<file path="src/rtl/mac_dot_seq_if.sv">
// Job, operand-memory and MAC-side signals of the dot-product sequencer.
// master is the sequencer's view; slave is the view of whatever surrounds it.
interface mac_dot_seq_if #(
    parameter int ADDR_W = 8,
    parameter int DATA_W = 32,
    parameter int ACC_W  = 65
);
    logic              start;
    logic [ADDR_W-1:0] base_a;
    logic [ADDR_W-1:0] base_b;
    logic [ADDR_W:0]   len;
    logic              busy;
    logic              done;
    logic [ACC_W-1:0]  result;
    logic              result_valid;
    logic              mem_a_en;
    logic              mem_b_en;
    logic [ADDR_W-1:0] mem_a_addr;
    logic [ADDR_W-1:0] mem_b_addr;
    logic [DATA_W-1:0] mem_a_rdata;
    logic [DATA_W-1:0] mem_b_rdata;
    logic              mac_clear;
    logic              mac_next;
    logic [DATA_W-1:0] mac_a;
    logic [DATA_W-1:0] mac_b;
    logic [ACC_W-1:0]  mac_psum;

    modport master (
        input  start, base_a, base_b, len, mem_a_rdata, mem_b_rdata, mac_psum,
        output busy, done, result, result_valid, mem_a_en, mem_b_en,
               mem_a_addr, mem_b_addr, mac_clear, mac_next, mac_a, mac_b
    );

    modport slave (
        output start, base_a, base_b, len, mem_a_rdata, mem_b_rdata, mac_psum,
        input  busy, done, result, result_valid, mem_a_en, mem_b_en,
               mem_a_addr, mem_b_addr, mac_clear, mac_next, mac_a, mac_b
    );
endinterface

</file>
<file path="src/rtl/mac_dot_seq.sv">
// Dot-product sequencer: streams operand pairs from two synchronous-read
// memories into a 2-stage pipelined MAC and captures the final psum.
//
// state   | meaning
// IDLE    | waiting for start, job parameters latched on acceptance
// CLEAR   | mac_clear pulse, zeroes the accumulator
// ISSUE   | one operand-memory read per element, address wraps
// DRAIN   | waiting for the last product to reach the accumulator
// CAPTURE | result <= mac_psum
// DONE    | done pulse, result_valid set
module mac_dot_seq #(
    parameter int ADDR_W  = 8,
    parameter int DATA_W  = 32,
    parameter int ACC_W   = 65,
    parameter int MAC_LAT = 2
) (
    input  logic          clk,
    input  logic          rst,
    mac_dot_seq_if.master dot_if
);
    typedef enum logic [2:0] {
        S_IDLE,
        S_CLEAR,
        S_ISSUE,
        S_DRAIN,
        S_CAPTURE,
        S_DONE
    } state_t;

    localparam logic [ADDR_W:0]   CNT_ONE  = 1;
    localparam logic [ADDR_W-1:0] ADDR_ONE = 1;

    state_t            state_q, state_d;
    logic [ADDR_W:0]   cnt_q, cnt_d;
    logic [ADDR_W-1:0] addr_a_q, addr_a_d;
    logic [ADDR_W-1:0] addr_b_q, addr_b_d;
    logic              en_q, en_d;
    logic              clear_q, clear_d;
    logic              done_q, done_d;
    logic              busy_q, busy_d;
    logic              rv_q, rv_d;
    logic [ACC_W-1:0]  result_q, result_d;
    logic [MAC_LAT:0]  vld_q, vld_d;

    always_comb begin
        state_d  = state_q;
        cnt_d    = cnt_q;
        addr_a_d = addr_a_q;
        addr_b_d = addr_b_q;
        en_d     = 1'b0;
        clear_d  = 1'b0;
        done_d   = 1'b0;
        busy_d   = busy_q;
        rv_d     = rv_q;
        result_d = result_q;
        // bit 0 marks the rdata cycle, bit MAC_LAT the accumulate cycle
        vld_d    = {vld_q[MAC_LAT-1:0], en_q};

        unique case (state_q)
            S_IDLE: begin
                if (dot_if.start) begin
                    addr_a_d = dot_if.base_a;
                    addr_b_d = dot_if.base_b;
                    cnt_d    = dot_if.len;
                    rv_d     = 1'b0;
                    clear_d  = 1'b1;
                    busy_d   = 1'b1;
                    state_d  = S_CLEAR;
                end
            end
            S_CLEAR: begin
                if (cnt_q != '0) begin
                    en_d    = 1'b1;
                    state_d = S_ISSUE;
                end else begin
                    state_d = S_CAPTURE;
                end
            end
            S_ISSUE: begin
                cnt_d    = cnt_q - CNT_ONE;
                addr_a_d = addr_a_q + ADDR_ONE;
                addr_b_d = addr_b_q + ADDR_ONE;
                if (cnt_q == CNT_ONE) begin
                    state_d = S_DRAIN;
                end else begin
                    en_d = 1'b1;
                end
            end
            S_DRAIN: begin
                // leave once the final accumulate is the one happening now
                if (vld_d == '0) begin
                    state_d = S_CAPTURE;
                end
            end
            S_CAPTURE: begin
                result_d = dot_if.mac_psum;
                done_d   = 1'b1;
                rv_d     = 1'b1;
                state_d  = S_DONE;
            end
            S_DONE: begin
                busy_d  = 1'b0;
                state_d = S_IDLE;
            end
            default: begin
                busy_d  = 1'b0;
                state_d = S_IDLE;
            end
        endcase
    end

    always_ff @(posedge clk or posedge rst) begin
        if (rst) begin
            state_q  <= S_IDLE;
            cnt_q    <= '0;
            addr_a_q <= '0;
            addr_b_q <= '0;
            en_q     <= 1'b0;
            clear_q  <= 1'b0;
            done_q   <= 1'b0;
            busy_q   <= 1'b0;
            rv_q     <= 1'b0;
            result_q <= '0;
            vld_q    <= '0;
        end else begin
            state_q  <= state_d;
            cnt_q    <= cnt_d;
            addr_a_q <= addr_a_d;
            addr_b_q <= addr_b_d;
            en_q     <= en_d;
            clear_q  <= clear_d;
            done_q   <= done_d;
            busy_q   <= busy_d;
            rv_q     <= rv_d;
            result_q <= result_d;
            vld_q    <= vld_d;
        end
    end

    assign dot_if.busy         = busy_q;
    assign dot_if.done         = done_q;
    assign dot_if.result       = result_q;
    assign dot_if.result_valid = rv_q;
    assign dot_if.mem_a_en     = en_q;
    assign dot_if.mem_b_en     = en_q;
    assign dot_if.mem_a_addr   = addr_a_q;
    assign dot_if.mem_b_addr   = addr_b_q;
    assign dot_if.mac_clear    = clear_q;
    assign dot_if.mac_next     = vld_q[MAC_LAT];
    // stale rdata outside the valid cycle must not reach the MAC
    assign dot_if.mac_a        = vld_q[0] ? dot_if.mem_a_rdata : {DATA_W{1'b0}};
    assign dot_if.mac_b        = vld_q[0] ? dot_if.mem_b_rdata : {DATA_W{1'b0}};
endmodule

</file>
<file path="src/flat_wrapper.sv">
// flat-port wrapper written by rule: the top's interface ports become plain ports
module mac_dot_seq_flat 
#(
    parameter int ADDR_W  = 8,
    parameter int DATA_W  = 32,
    parameter int ACC_W   = 65,
    parameter int MAC_LAT = 2
)
  (clk, rst, dot_if_start, dot_if_base_a, dot_if_base_b, dot_if_len, dot_if_mem_a_rdata, dot_if_mem_b_rdata, dot_if_mac_psum, dot_if_busy, dot_if_done, dot_if_result, dot_if_result_valid, dot_if_mem_a_en, dot_if_mem_b_en, dot_if_mem_a_addr, dot_if_mem_b_addr, dot_if_mac_clear, dot_if_mac_next, dot_if_mac_a, dot_if_mac_b);
  mac_dot_seq_if #(.ADDR_W(ADDR_W), .DATA_W(DATA_W), .ACC_W(ACC_W)) dot_if_i ();
  input  logic clk;
  input  logic rst;
  input wire logic [$bits(dot_if_i.start)-1:0] dot_if_start;
  input wire logic [$bits(dot_if_i.base_a)-1:0] dot_if_base_a;
  input wire logic [$bits(dot_if_i.base_b)-1:0] dot_if_base_b;
  input wire logic [$bits(dot_if_i.len)-1:0] dot_if_len;
  input wire logic [$bits(dot_if_i.mem_a_rdata)-1:0] dot_if_mem_a_rdata;
  input wire logic [$bits(dot_if_i.mem_b_rdata)-1:0] dot_if_mem_b_rdata;
  input wire logic [$bits(dot_if_i.mac_psum)-1:0] dot_if_mac_psum;
  output wire logic [$bits(dot_if_i.busy)-1:0] dot_if_busy;
  output wire logic [$bits(dot_if_i.done)-1:0] dot_if_done;
  output wire logic [$bits(dot_if_i.result)-1:0] dot_if_result;
  output wire logic [$bits(dot_if_i.result_valid)-1:0] dot_if_result_valid;
  output wire logic [$bits(dot_if_i.mem_a_en)-1:0] dot_if_mem_a_en;
  output wire logic [$bits(dot_if_i.mem_b_en)-1:0] dot_if_mem_b_en;
  output wire logic [$bits(dot_if_i.mem_a_addr)-1:0] dot_if_mem_a_addr;
  output wire logic [$bits(dot_if_i.mem_b_addr)-1:0] dot_if_mem_b_addr;
  output wire logic [$bits(dot_if_i.mac_clear)-1:0] dot_if_mac_clear;
  output wire logic [$bits(dot_if_i.mac_next)-1:0] dot_if_mac_next;
  output wire logic [$bits(dot_if_i.mac_a)-1:0] dot_if_mac_a;
  output wire logic [$bits(dot_if_i.mac_b)-1:0] dot_if_mac_b;
  assign dot_if_i.start = dot_if_start;
  assign dot_if_i.base_a = dot_if_base_a;
  assign dot_if_i.base_b = dot_if_base_b;
  assign dot_if_i.len = dot_if_len;
  assign dot_if_i.mem_a_rdata = dot_if_mem_a_rdata;
  assign dot_if_i.mem_b_rdata = dot_if_mem_b_rdata;
  assign dot_if_i.mac_psum = dot_if_mac_psum;
  assign dot_if_busy = dot_if_i.busy;
  assign dot_if_done = dot_if_i.done;
  assign dot_if_result = dot_if_i.result;
  assign dot_if_result_valid = dot_if_i.result_valid;
  assign dot_if_mem_a_en = dot_if_i.mem_a_en;
  assign dot_if_mem_b_en = dot_if_i.mem_b_en;
  assign dot_if_mem_a_addr = dot_if_i.mem_a_addr;
  assign dot_if_mem_b_addr = dot_if_i.mem_b_addr;
  assign dot_if_mac_clear = dot_if_i.mac_clear;
  assign dot_if_mac_next = dot_if_i.mac_next;
  assign dot_if_mac_a = dot_if_i.mac_a;
  assign dot_if_mac_b = dot_if_i.mac_b;
  mac_dot_seq #(.ADDR_W(ADDR_W), .DATA_W(DATA_W), .ACC_W(ACC_W), .MAC_LAT(MAC_LAT)) u_core (.clk(clk), .rst(rst), .dot_if(dot_if_i));
endmodule
</file>
<file path="config.mk">
export PLATFORM = ihp-sg13g2
export DESIGN_NAME = mac_dot_seq_flat
export DESIGN_NICKNAME = d
export VERILOG_FILES = /design/src/rtl/mac_dot_seq_if.sv /design/src/rtl/mac_dot_seq.sv /design/src/flat_wrapper.sv
export SDC_FILE = /design/constraint.sdc
export NUM_CORES = 1
export LEC_CHECK = 0
export ABC_AREA = 1
export BUFFER_PORTS_ARGS = -buffer_cell sg13g2_buf_4
export CORE_MARGIN = 30
export CORE_UTILIZATION = 34
export DETAILED_ROUTE_END_ITERATION = 6
export PLACE_DENSITY = 0.71
export SYNTH_ARGS = -nofsm -noshare
export SYNTH_HDL_FRONTEND = slang
export SYNTH_SLANG_ARGS = --single-unit
</file>
<file path="constraint.sdc">
create_clock -name clk -period 3.2 [get_ports clk]
set_input_delay 0.48 -clock clk [delete_from_list [all_inputs] [get_ports clk]]
set_output_delay 0.48 -clock clk [all_outputs]
set_load 0.05 [all_outputs]
</file>
==> results of run 1 <==
[worst paths after layout]
check | start | slack [ns] | cells after the start | end
worst max-delay path | u_core.vld_q[0] | 1.28 | 7 | dot_if_mac_a[19]
worst min-delay path | u_core.vld_q[1] | 0.21 | 0 | u_core.vld_q[2]
worst max register to register | u_core.state_q[1] | 1.73 | 7 | u_core.state_q[0]
worst min register to register | u_core.vld_q[1] | 0.21 | 0 | u_core.vld_q[2]
max in group asynchronous | rst | 1.83 | 6 | u_core.dot_if.mem_b_addr[1]
min in group asynchronous | rst | 0.46 | 2 | u_core.dot_if.result[61]
[cells by family after synthesis]
kind of cell,synth area share
buffers and inverters,0.0999
AO/OA/AOI/OAI,0.0707
flip-flops,0.556
XOR/XNOR,0.00163
multiplexers,0.133
AND/OR/NAND/NOR,0.139
[worst max-delay path, delay by kind of cell (launching register included)]
| family | cells | cell delay, ns |
|---|---|---|
| buffers and inverters | 6 | 0.83 |
| flip-flops | 1 | 0.25 |
| AND/OR/NAND/NOR | 1 | 0.08 |
[state kept, by name (all words and copies together), names as in the netlist]
name                        count
u_core.dot_if.mac_clear         1
u_core.state_q                  3
u_core.dot_if.mem_a_addr        8
u_core.dot_if.result_valid      1
u_core.dot_if.done              1
u_core.dot_if.mem_b_addr        8
u_core.cnt_q                    9
u_core.dot_if.busy              1
u_core.vld_q                    3
u_core.dot_if.mem_a_en          1
u_core.dot_if.result           65
[report_power, final]
part           switching, µW  total (µW)  internal [µW]
Sequential               263        2810           2550
Combinational           2130        3400           1270
Clock                    377        1140            758
Total                   2770        7350           4580
[routing by layer]
layer / vias to the layer above / routed length [µm]
Metal4: 0 / 103
Metal1: 2396 / -
Metal3: 38 / 15100
Metal5: - / 0
Metal2: 2021 / 13400
[cell usage after synthesis, drive strengths merged]
master / count / area (µm²)
a21o: 2 / 25.4
o21ai: 31 / 281
nand2: 98 / 722
or2: 1 / 9.07
inv: 94 / 533
and2: 1 / 9.07
nor3: 7 / 85.3
a21oi: 26 / 236
nand4: 3 / 32.7
dfrbpq: 101 / 4950
buf: 26 / 356
nand2b: 7 / 63.5
mux2: 65 / 1180
nand3: 10 / 90.7
nor2b: 1 / 12.7
xnor2: 1 / 14.5
nand3b: 2 / 25.4
a22oi: 8 / 86.8
nor2: 25 / 189
[metrics by stage]
stage,total power [µW],instance area [µm²],setup WS (ns),cells
after global placement,6240,13400,1.53,839
after CTS,7420,14200,1.25,867
final,7350,14200,1.28,867
after floorplan,4920,8900,0.774,509
after global routing,7680,14200,1.13,867
after detailed placement,6260,13400,1.50,839
[area by class of cell]
| cell class | instances | area [µm²] |
|---|---|---|
| clock buffer | 17 | 749 |
| clock inverter | 11 | 59.9 |
| fill | 1382 | 11400 |
| inverter | 94 | 533 |
| multi-input combinational | 288 | 3060 |
| sequential | 101 | 4950 |
| timing repair buffer | 356 | 4830 |
==> impl_metrics.json, run 1 <==
{
  "grtUsagemetal3": 0.141,
  "layout_common_cells": "buf_4, inv_1, dfrbpq_1",
  "cts_tree": "built",
  "ys_ff_latch": 101,
  "fin_nets": 1015,
  "drv_fanout": 1,
  "ir_worst_vdd_mv": 6.06,
  "clkTransAtPathRegs_ns": 0.03,
  "routedWlPerCell_um": 32.9,
  "worst_slew_pin_slew_ns": 0.496,
  "grt-busiest-layer": "Metal2",
  "cts_max_level": 4,
  "viasPerCell": 5.14,
  "cts_buffers": 17,
  "postRouteAntennaNets": 0,
  "grt_pass1_vias": 4843,
  "die_h_um": 222,
  "synth_area_per_cell_um2": 17.5,
  "post_synth_instance_area_um2": 8900,
  "yosysUniqueCellTypes": 28,
  "critPathCaptureType": "primary output",
  "clock-skew-final_ns": 0.00690,
  "yosysSeqAreaShare": 0.556,
  "critPathKind": "reg -> out",
  "p_per_area_nw_per_um2": 519,
  "worstPathCellList": "buf_1 > buf_1 > buf_1 > buf_1 > nand2_1 > inv_1 > buf_4",
  "dieWidth_um": 222,
  "use_metal4": 0,
  "die_area_um2": 49200,
  "max_freq_ghz": 0.521,
  "leakagePower_uw": 0.850,
  "antennaDiodeCount": 0,
  "path_common_cell": "buf_1",
  "worst_hold_slack_ns": 0.212,
  "grt_max_degree": 17,
  "antenna_found_initial": 0,
  "core_area_um2": 25600,
  "slew_violations": 0,
  "start_util": 0.348,
  "syn_nets": 666,
  "n_tap_cell": 0,
  "ys_warn_count": 1,
  "netlist_instances": 509,
  "grt_pass1_wl_um": 39300,
  "slowest_delay_ns": 0.25,
  "gp_congestion": 0.659,
  "worstSkewPairLatency_ns": 0.30,
  "max-cap-violations": 0,
  "worst_slew_margin_rel": 0.802,
  "crit_fanout": 8,
  "hold_path_class": "reg -> reg",
  "rsz0062_at_grt": "no",
  "cts_resized": 0,
  "hold_violations": 0,
  "pin_count": 309,
  "final_core_util": 0.554,
  "fin_setup_tns_ns": 0,
  "cts-root-buf": "buf_8",
  "status": "finished with violations",
  "crit_required_ns": 2.72,
  "layout_commonest_cell": "buf_4",
  "slowest_stage": "dfrbpq_1",
  "post-dp-hpwl_um": 25000,
  "synthToLayoutAreaGrowth_pct": 59.3,
  "drive_gt1_frac": 0.391,
  "fin_crit_sh": 0.600,
  "first_pass_iters": 5,
  "postCtsSetupBuffers": 0,
  "grtUsagemetal2": 0.159,
  "numPortBuffers": 308,
  "cts_buffer_depth": 2,
  "cp-start-kind": "flop",
  "finalSetupViolCount": 0,
  "vias": 4455,
  "finalWirelength_um": 28500,
  "first_iter_violations": 166,
  "cts.sinks": 101,
  "row_count": 42,
  "drcViolationCount": 0,
  "crit_arrival_ns": 1.44,
  "violations": "max-fanout violations",
  "final.min_clock_period_ns": 1.92,
  "track_usage": 0.0748,
  "cts_hold_buf": 0,
  "gr-total-overflow": 0
}
No activity file was read; power rests on OpenSTA's default activity.
==> inputs of run 2 (changes only) <==
Clock period 3.2 ns to 2 ns, I/O delays scaled along.
==> impl_metrics.json, run 2 (synthesized netlist as in run 1, its figures left out) <==
{
  "status": "finished with violations",
  "violations": "max-fanout violations",
  "antennaDiodeCount": 0,
  "crit_fanout": 8,
  "power.switching_uw": 4450,
  "drcViolationCount": 0,
  "die_area_um2": 49200,
  "n_tap_cell": 0,
  "fin_setup_tns_ns": 0,
  "seq_area_um2": 4950,
  "antenna_found_initial": 0,
  "dieWidth_um": 222,
  "cts_resized": 0,
  "post-dp-hpwl_um": 25700,
  "cts_buffer_depth": 2,
  "p_comb_frac": 0.464,
  "synthToLayoutAreaGrowth_pct": 59.8,
  "cts_tree": "built",
  "worst_slew_margin_rel": 0.848,
  "crit_required_ns": 1.70,
  "cts_buffers": 17,
  "critPathKind": "reg -> out",
  "fin_nets": 1021,
  "drv_fanout": 1,
  "max_freq_ghz": 0.644,
  "rsz0062_at_grt": "no",
  "fillerInstances": 1384,
  "grt_pass1_wl_um": 39800,
  "worstSkewPairLatency_ns": 0.30,
  "postRouteAntennaNets": 0,
  "critPathCaptureType": "primary output",
  "vias": 4570,
  "max-cap-violations": 0,
  "worst_slew_pin_slew_ns": 0.382,
  "gr-total-overflow": 0,
  "p_seq_frac": 0.382,
  "first_iter_violations": 198,
  "multi_input_area_um2": 3060,
  "top_regs": "u_core.dot_if.result (65), u_core.cnt_q (9)",
  "ir_worst_vdd_mv": 15.2,
  "finalSetupViolCount": 0,
  "numPortBuffers": 308,
  "row_count": 42,
  "clkTransAtPathRegs_ns": 0.03,
  "p_clk_frac": 0.154,
  "viasPerCell": 5.23,
  "final_core_util": 0.555,
  "p_int_uw": 7330,
  "final.min_clock_period_ns": 1.55,
  "track_usage": 0.0765,
  "largest_reg_flops": 65,
  "slew_violations": 0,
  "finalWirelength_um": 29100,
  "postCtsSetupBuffers": 0,
  "grt_pass1_vias": 4736,
  "cp-start-kind": "flop",
  "fin_crit_sh": 0.776,
  "cts-root-buf": "buf_8",
  "p_per_area_nw_per_um2": 828,
  "clock-skew-final_ns": 0.00524,
  "start_util": 0.348,
  "hold_violations": 0,
  "leakagePower_uw": 0.847,
  "grt_max_degree": 17,
  "cts.sinks": 101,
  "worst_hold_slack_ns": 0.177,
  "die_h_um": 222,
  "regMostFlops": "u_core.dot_if.result",
  "gp_congestion": 0.649,
  "pin_count": 309,
  "p_sw_frac": 0.377,
  "layout_common_cells": "buf_4, dfrbpq_1, inv_1",
  "hold_path_class": "in -> reg",
  "routedWlPerCell_um": 33.3,
  "layout_commonest_cell": "buf_4",
  "core_area_um2": 25600,
  "cts_max_level": 4,
  "cts_hold_buf": 0,
  "crit_arrival_ns": 1.25,
  "first_pass_iters": 4,
  "drive_gt1_frac": 0.388
}
-- run 2: path summary, 6_finish.rpt --
check,startpoint,end,slack (ns),cells past startpoint
max,u_core.vld_q[0],dot_if_mac_b[19],0.45,6
min in group asynchronous,rst,u_core.dot_if.result[32],0.41,3
max in group asynchronous,rst,u_core.cnt_q[1],1.28,4
max reg2reg,u_core.state_q[2],u_core.dot_if.mem_a_addr[5],0.63,8
min reg2reg,u_core.vld_q[1],u_core.vld_q[2],0.21,0
min,dot_if_base_b[0],u_core.dot_if.mem_b_addr[0],0.18,3
-- run 2: layout make-up --
cell class,instances,share of cell area
multi-input cells,288,0.215
inverters,94,0.0376
repair buffers,362,0.342
clock buffers,17,0.0527
clock inverters,11,0.00421
flip-flops and latches,101,0.348
-- run 2: metal layers --
layer | vias up | track usage | routed length (µm)
Metal1 | 2417 | - | -
Metal2 | 2072 | 0.175 | 14200
Metal3 | 81 | 0.135 | 14500
Metal4 | 0 | 0 | 397
Metal5 | - | 0 | 0
-- run 2: worst max-delay path: stages (launching register included) --
cell      delay [ns]
dfrbpq_1        0.25
buf_1           0.14
buf_1           0.13
buf_1           0.17
nand2_1         0.10
inv_1           0.05
buf_4           0.12
-- run 2: through the flow --
step | cells | area (µm²) | setup WS, ns | total power [µW]
after global placement | 845 | 13400 | 0.634 | 9970
after CTS | 873 | 14200 | 0.414 | 11900
final | 873 | 14200 | 0.447 | 11800
after floorplan | 509 | 8900 | 0.609 | 7860
after detailed placement | 845 | 13400 | 0.597 | 10000
after global routing | 873 | 14200 | 0.304 | 12300
-- run 2: power groups by stage --
stage               combinational (µW)  sequential, µW  clock [µW]
global placement                  5450            4520           0
CTS                               5490            4510        1860
finish                            5460            4500        1820
global route                      5760            4600        1940
detailed placement                5480            4520           0
floorplan                         2070            5790           0
==> inputs of run 3 (changes only) <==
Settings changed: PLACE_DENSITY 0.71 to 0.74.
Clock period 2 ns to 1.3 ns, I/O delays scaled along.
==> impl_metrics.json, run 3 (synthesized netlist as in run 1, its figures left out) <==
{
  "layout_commonest_cell": "buf_4",
  "crit_arrival_ns": 1.03,
  "fillerInstances": 1418,
  "n_tap_cell": 0,
  "leakagePower_uw": 0.830,
  "critPathCaptureType": "primary output",
  "p_per_area_nw_per_um2": 1270,
  "cts_buffer_depth": 2,
  "timing.rr.start": "u_core.state_q[2]",
  "fin_setup_tns_ns": 0,
  "grt_pass1_wl_um": 39600,
  "slew_violations": 0,
  "worst_slew_margin_rel": 0.899,
  "multi_input_area_um2": 3060,
  "p_sw_frac": 0.376,
  "slowest_delay_ns": 0.22,
  "clkTransAtPathRegs_ns": 0.03,
  "largest_reg_flops": 65,
  "clock-skew-final_ns": 0.00919,
  "cts_max_level": 4,
  "cts.sinks": 101,
  "rrSetupSlack_ns": 0.12,
  "cp-start-kind": "flop",
  "worst_hold_startpoint": "dot_if_base_a[1]",
  "p_comb_frac": 0.466,
  "max_freq_ghz": 0.819,
  "fin_crit_sh": 0.939,
  "path_buf_inv": 4,
  "finalWirelength_um": 29100,
  "start_util": 0.348,
  "p_seq_frac": 0.381,
  "postRouteAntennaNets": 0,
  "power.switching_uw": 6840,
  "pin_count": 309,
  "fin_nets": 1028,
  "top_regs": "u_core.dot_if.result (65), u_core.cnt_q (9)",
  "core_area_um2": 25600,
  "worstSkewPairLatency_ns": 0.30,
  "r2r_end": "u_core.dot_if.mem_a_addr[3]",
  "cts_buffers": 17,
  "p_int_uw": 11300,
  "synthToLayoutAreaGrowth_pct": 61.1,
  "cts-root-buf": "buf_8",
  "regMostFlops": "u_core.dot_if.result",
  "gr-total-overflow": 0,
  "place_area_um2": 13500,
  "row_count": 42,
  "min_to": "u_core.dot_if.mem_a_addr[1]",
  "vias": 4458,
  "final.min_clock_period_ns": 1.22,
  "path_delay_family": "buffers and inverters",
  "hold_depth": 3,
  "viasPerCell": 5.07,
  "drive_gt1_frac": 0.407,
  "worstPathCellList": "buf_2 > buf_2 > nand2_1 > inv_1 > buf_4",
  "path_common_cell": "buf_2",
  "worst_slew_pin_slew_ns": 0.252,
  "grt_pass1_vias": 4674,
  "fin_area_um2": 14300,
  "routedWlPerCell_um": 33.0,
  "max-cap-violations": 0,
  "die_area_um2": 49200,
  "violations": "max-fanout violations",
  "seq_area_um2": 4950,
  "slowest_stage": "dfrbpq_2",
  "first_iter_violations": 162,
  "cts_tree": "built",
  "reg2reg_depth": 8,
  "grt_max_degree": 17,
  "antenna_found_initial": 0,
  "dieWidth_um": 222,
  "drv_fanout": 1,
  "rsz0062_at_grt": "no",
  "finalSetupViolCount": 0,
  "antennaDiodeCount": 0,
  "hold_violations": 0,
  "post-dp-hpwl_um": 25800,
  "gp_congestion": 0.675,
  "crit_fanout": 8,
  "p_clk_frac": 0.154,
  "drcViolationCount": 0,
  "status": "finished with violations",
  "cts_hold_buf": 0,
  "die_h_um": 222,
  "layout_common_cells": "buf_4, inv_1, dfrbpq_1",
  "critPathKind": "reg -> out",
  "first_pass_iters": 4,
  "ir_worst_vdd_mv": 14.9,
  "numPortBuffers": 308,
  "hold_path_class": "in -> reg",
  "track_usage": 0.0761,
  "crit_required_ns": 1.11
}
## run 3: changes by cell type in the layout (fill, tap and decap cells not counted), sizes merged
cell	delta
buf	+7
## run 3: power groups by stage
stage | clock network (µW) | logic, µW | registers (µW)
after global placement | 0 | 8430 | 6950
final | 2790 | 8480 | 6930
after detailed placement | 0 | 8500 | 6970
after global routing | 2980 | 8950 | 7070
after floorplan | 0 | 3190 | 8900
after CTS | 2850 | 8540 | 6940
## run 3: worst max-delay path by stage
stage                      startpoint                          end  slack (ns)  cells past startpoint
floorplan                         rst              u_core.cnt_q[0]        0.01                      1
global placement    u_core.state_q[2]  u_core.dot_if.mem_a_addr[7]        0.18                      8
detailed placement  u_core.state_q[2]  u_core.dot_if.mem_a_addr[3]        0.13                      8
CTS                   u_core.vld_q[0]              dot_if_mac_b[0]       0.002                      5
global route          u_core.vld_q[0]              dot_if_mac_a[6]        0.02                      5
finish                u_core.vld_q[0]              dot_if_mac_a[6]        0.08                      5
## run 3: worst min-delay path: cells and delay by family
family | cells | cell delay, ns
buffers and inverters | 1 | 0.06
and+or+nand+nor | 1 | 0.04
AOI/OAI and AO/OA | 1 | 0.05
## run 3: layout make-up
| class | instances | area share |
|---|---|---|
| repair buffers | 369 | 0.347 |
| flip-flops and latches | 101 | 0.345 |
| multi-input cells | 288 | 0.214 |
| clock buffers | 17 | 0.0523 |
| inverters | 94 | 0.0373 |
| clock inverters | 11 | 0.00418 |
## run 3: metrics by stage
stage / cells / setup WS (ns) / util / hold WS [ns] / power [µW]
3_3_place_gp: 852 / 0.179 / 0.527 / 0.200 / 15400
5_1_grt: 880 / 0.0236 / 0.560 / 0.0348 / 19000
2_1_floorplan: 509 / 0.0139 / - / 0.194 / 12100
3_5_place_dp: 852 / 0.129 / 0.527 / 0.200 / 15500
6_report: 880 / 0.0791 / 0.560 / 0.0712 / 18200
4_1_cts: 880 / 0.00177 / 0.559 / 0.0462 / 18300
## run 3: timing repair
item                                    4_1_cts  5_1_grt
resized for setup                             5        5
setup buffers                                 0        0
endpoints found under the setup margin       35       31
## run 3: metal layers
| metal | routed length, µm | global-route usage | vias to the layer above | share of wire |
|---|---|---|---|---|
| Metal1 | - | - | 2423 | - |
| Metal2 | 13400 | 0.163 | 1980 | 0.46 |
| Metal3 | 15200 | 0.140 | 51 | 0.52 |
| Metal4 | 380 | 0.00268 | 4 | 0.013 |
| Metal5 | 125 | 0.00107 | - | 0.0043 |
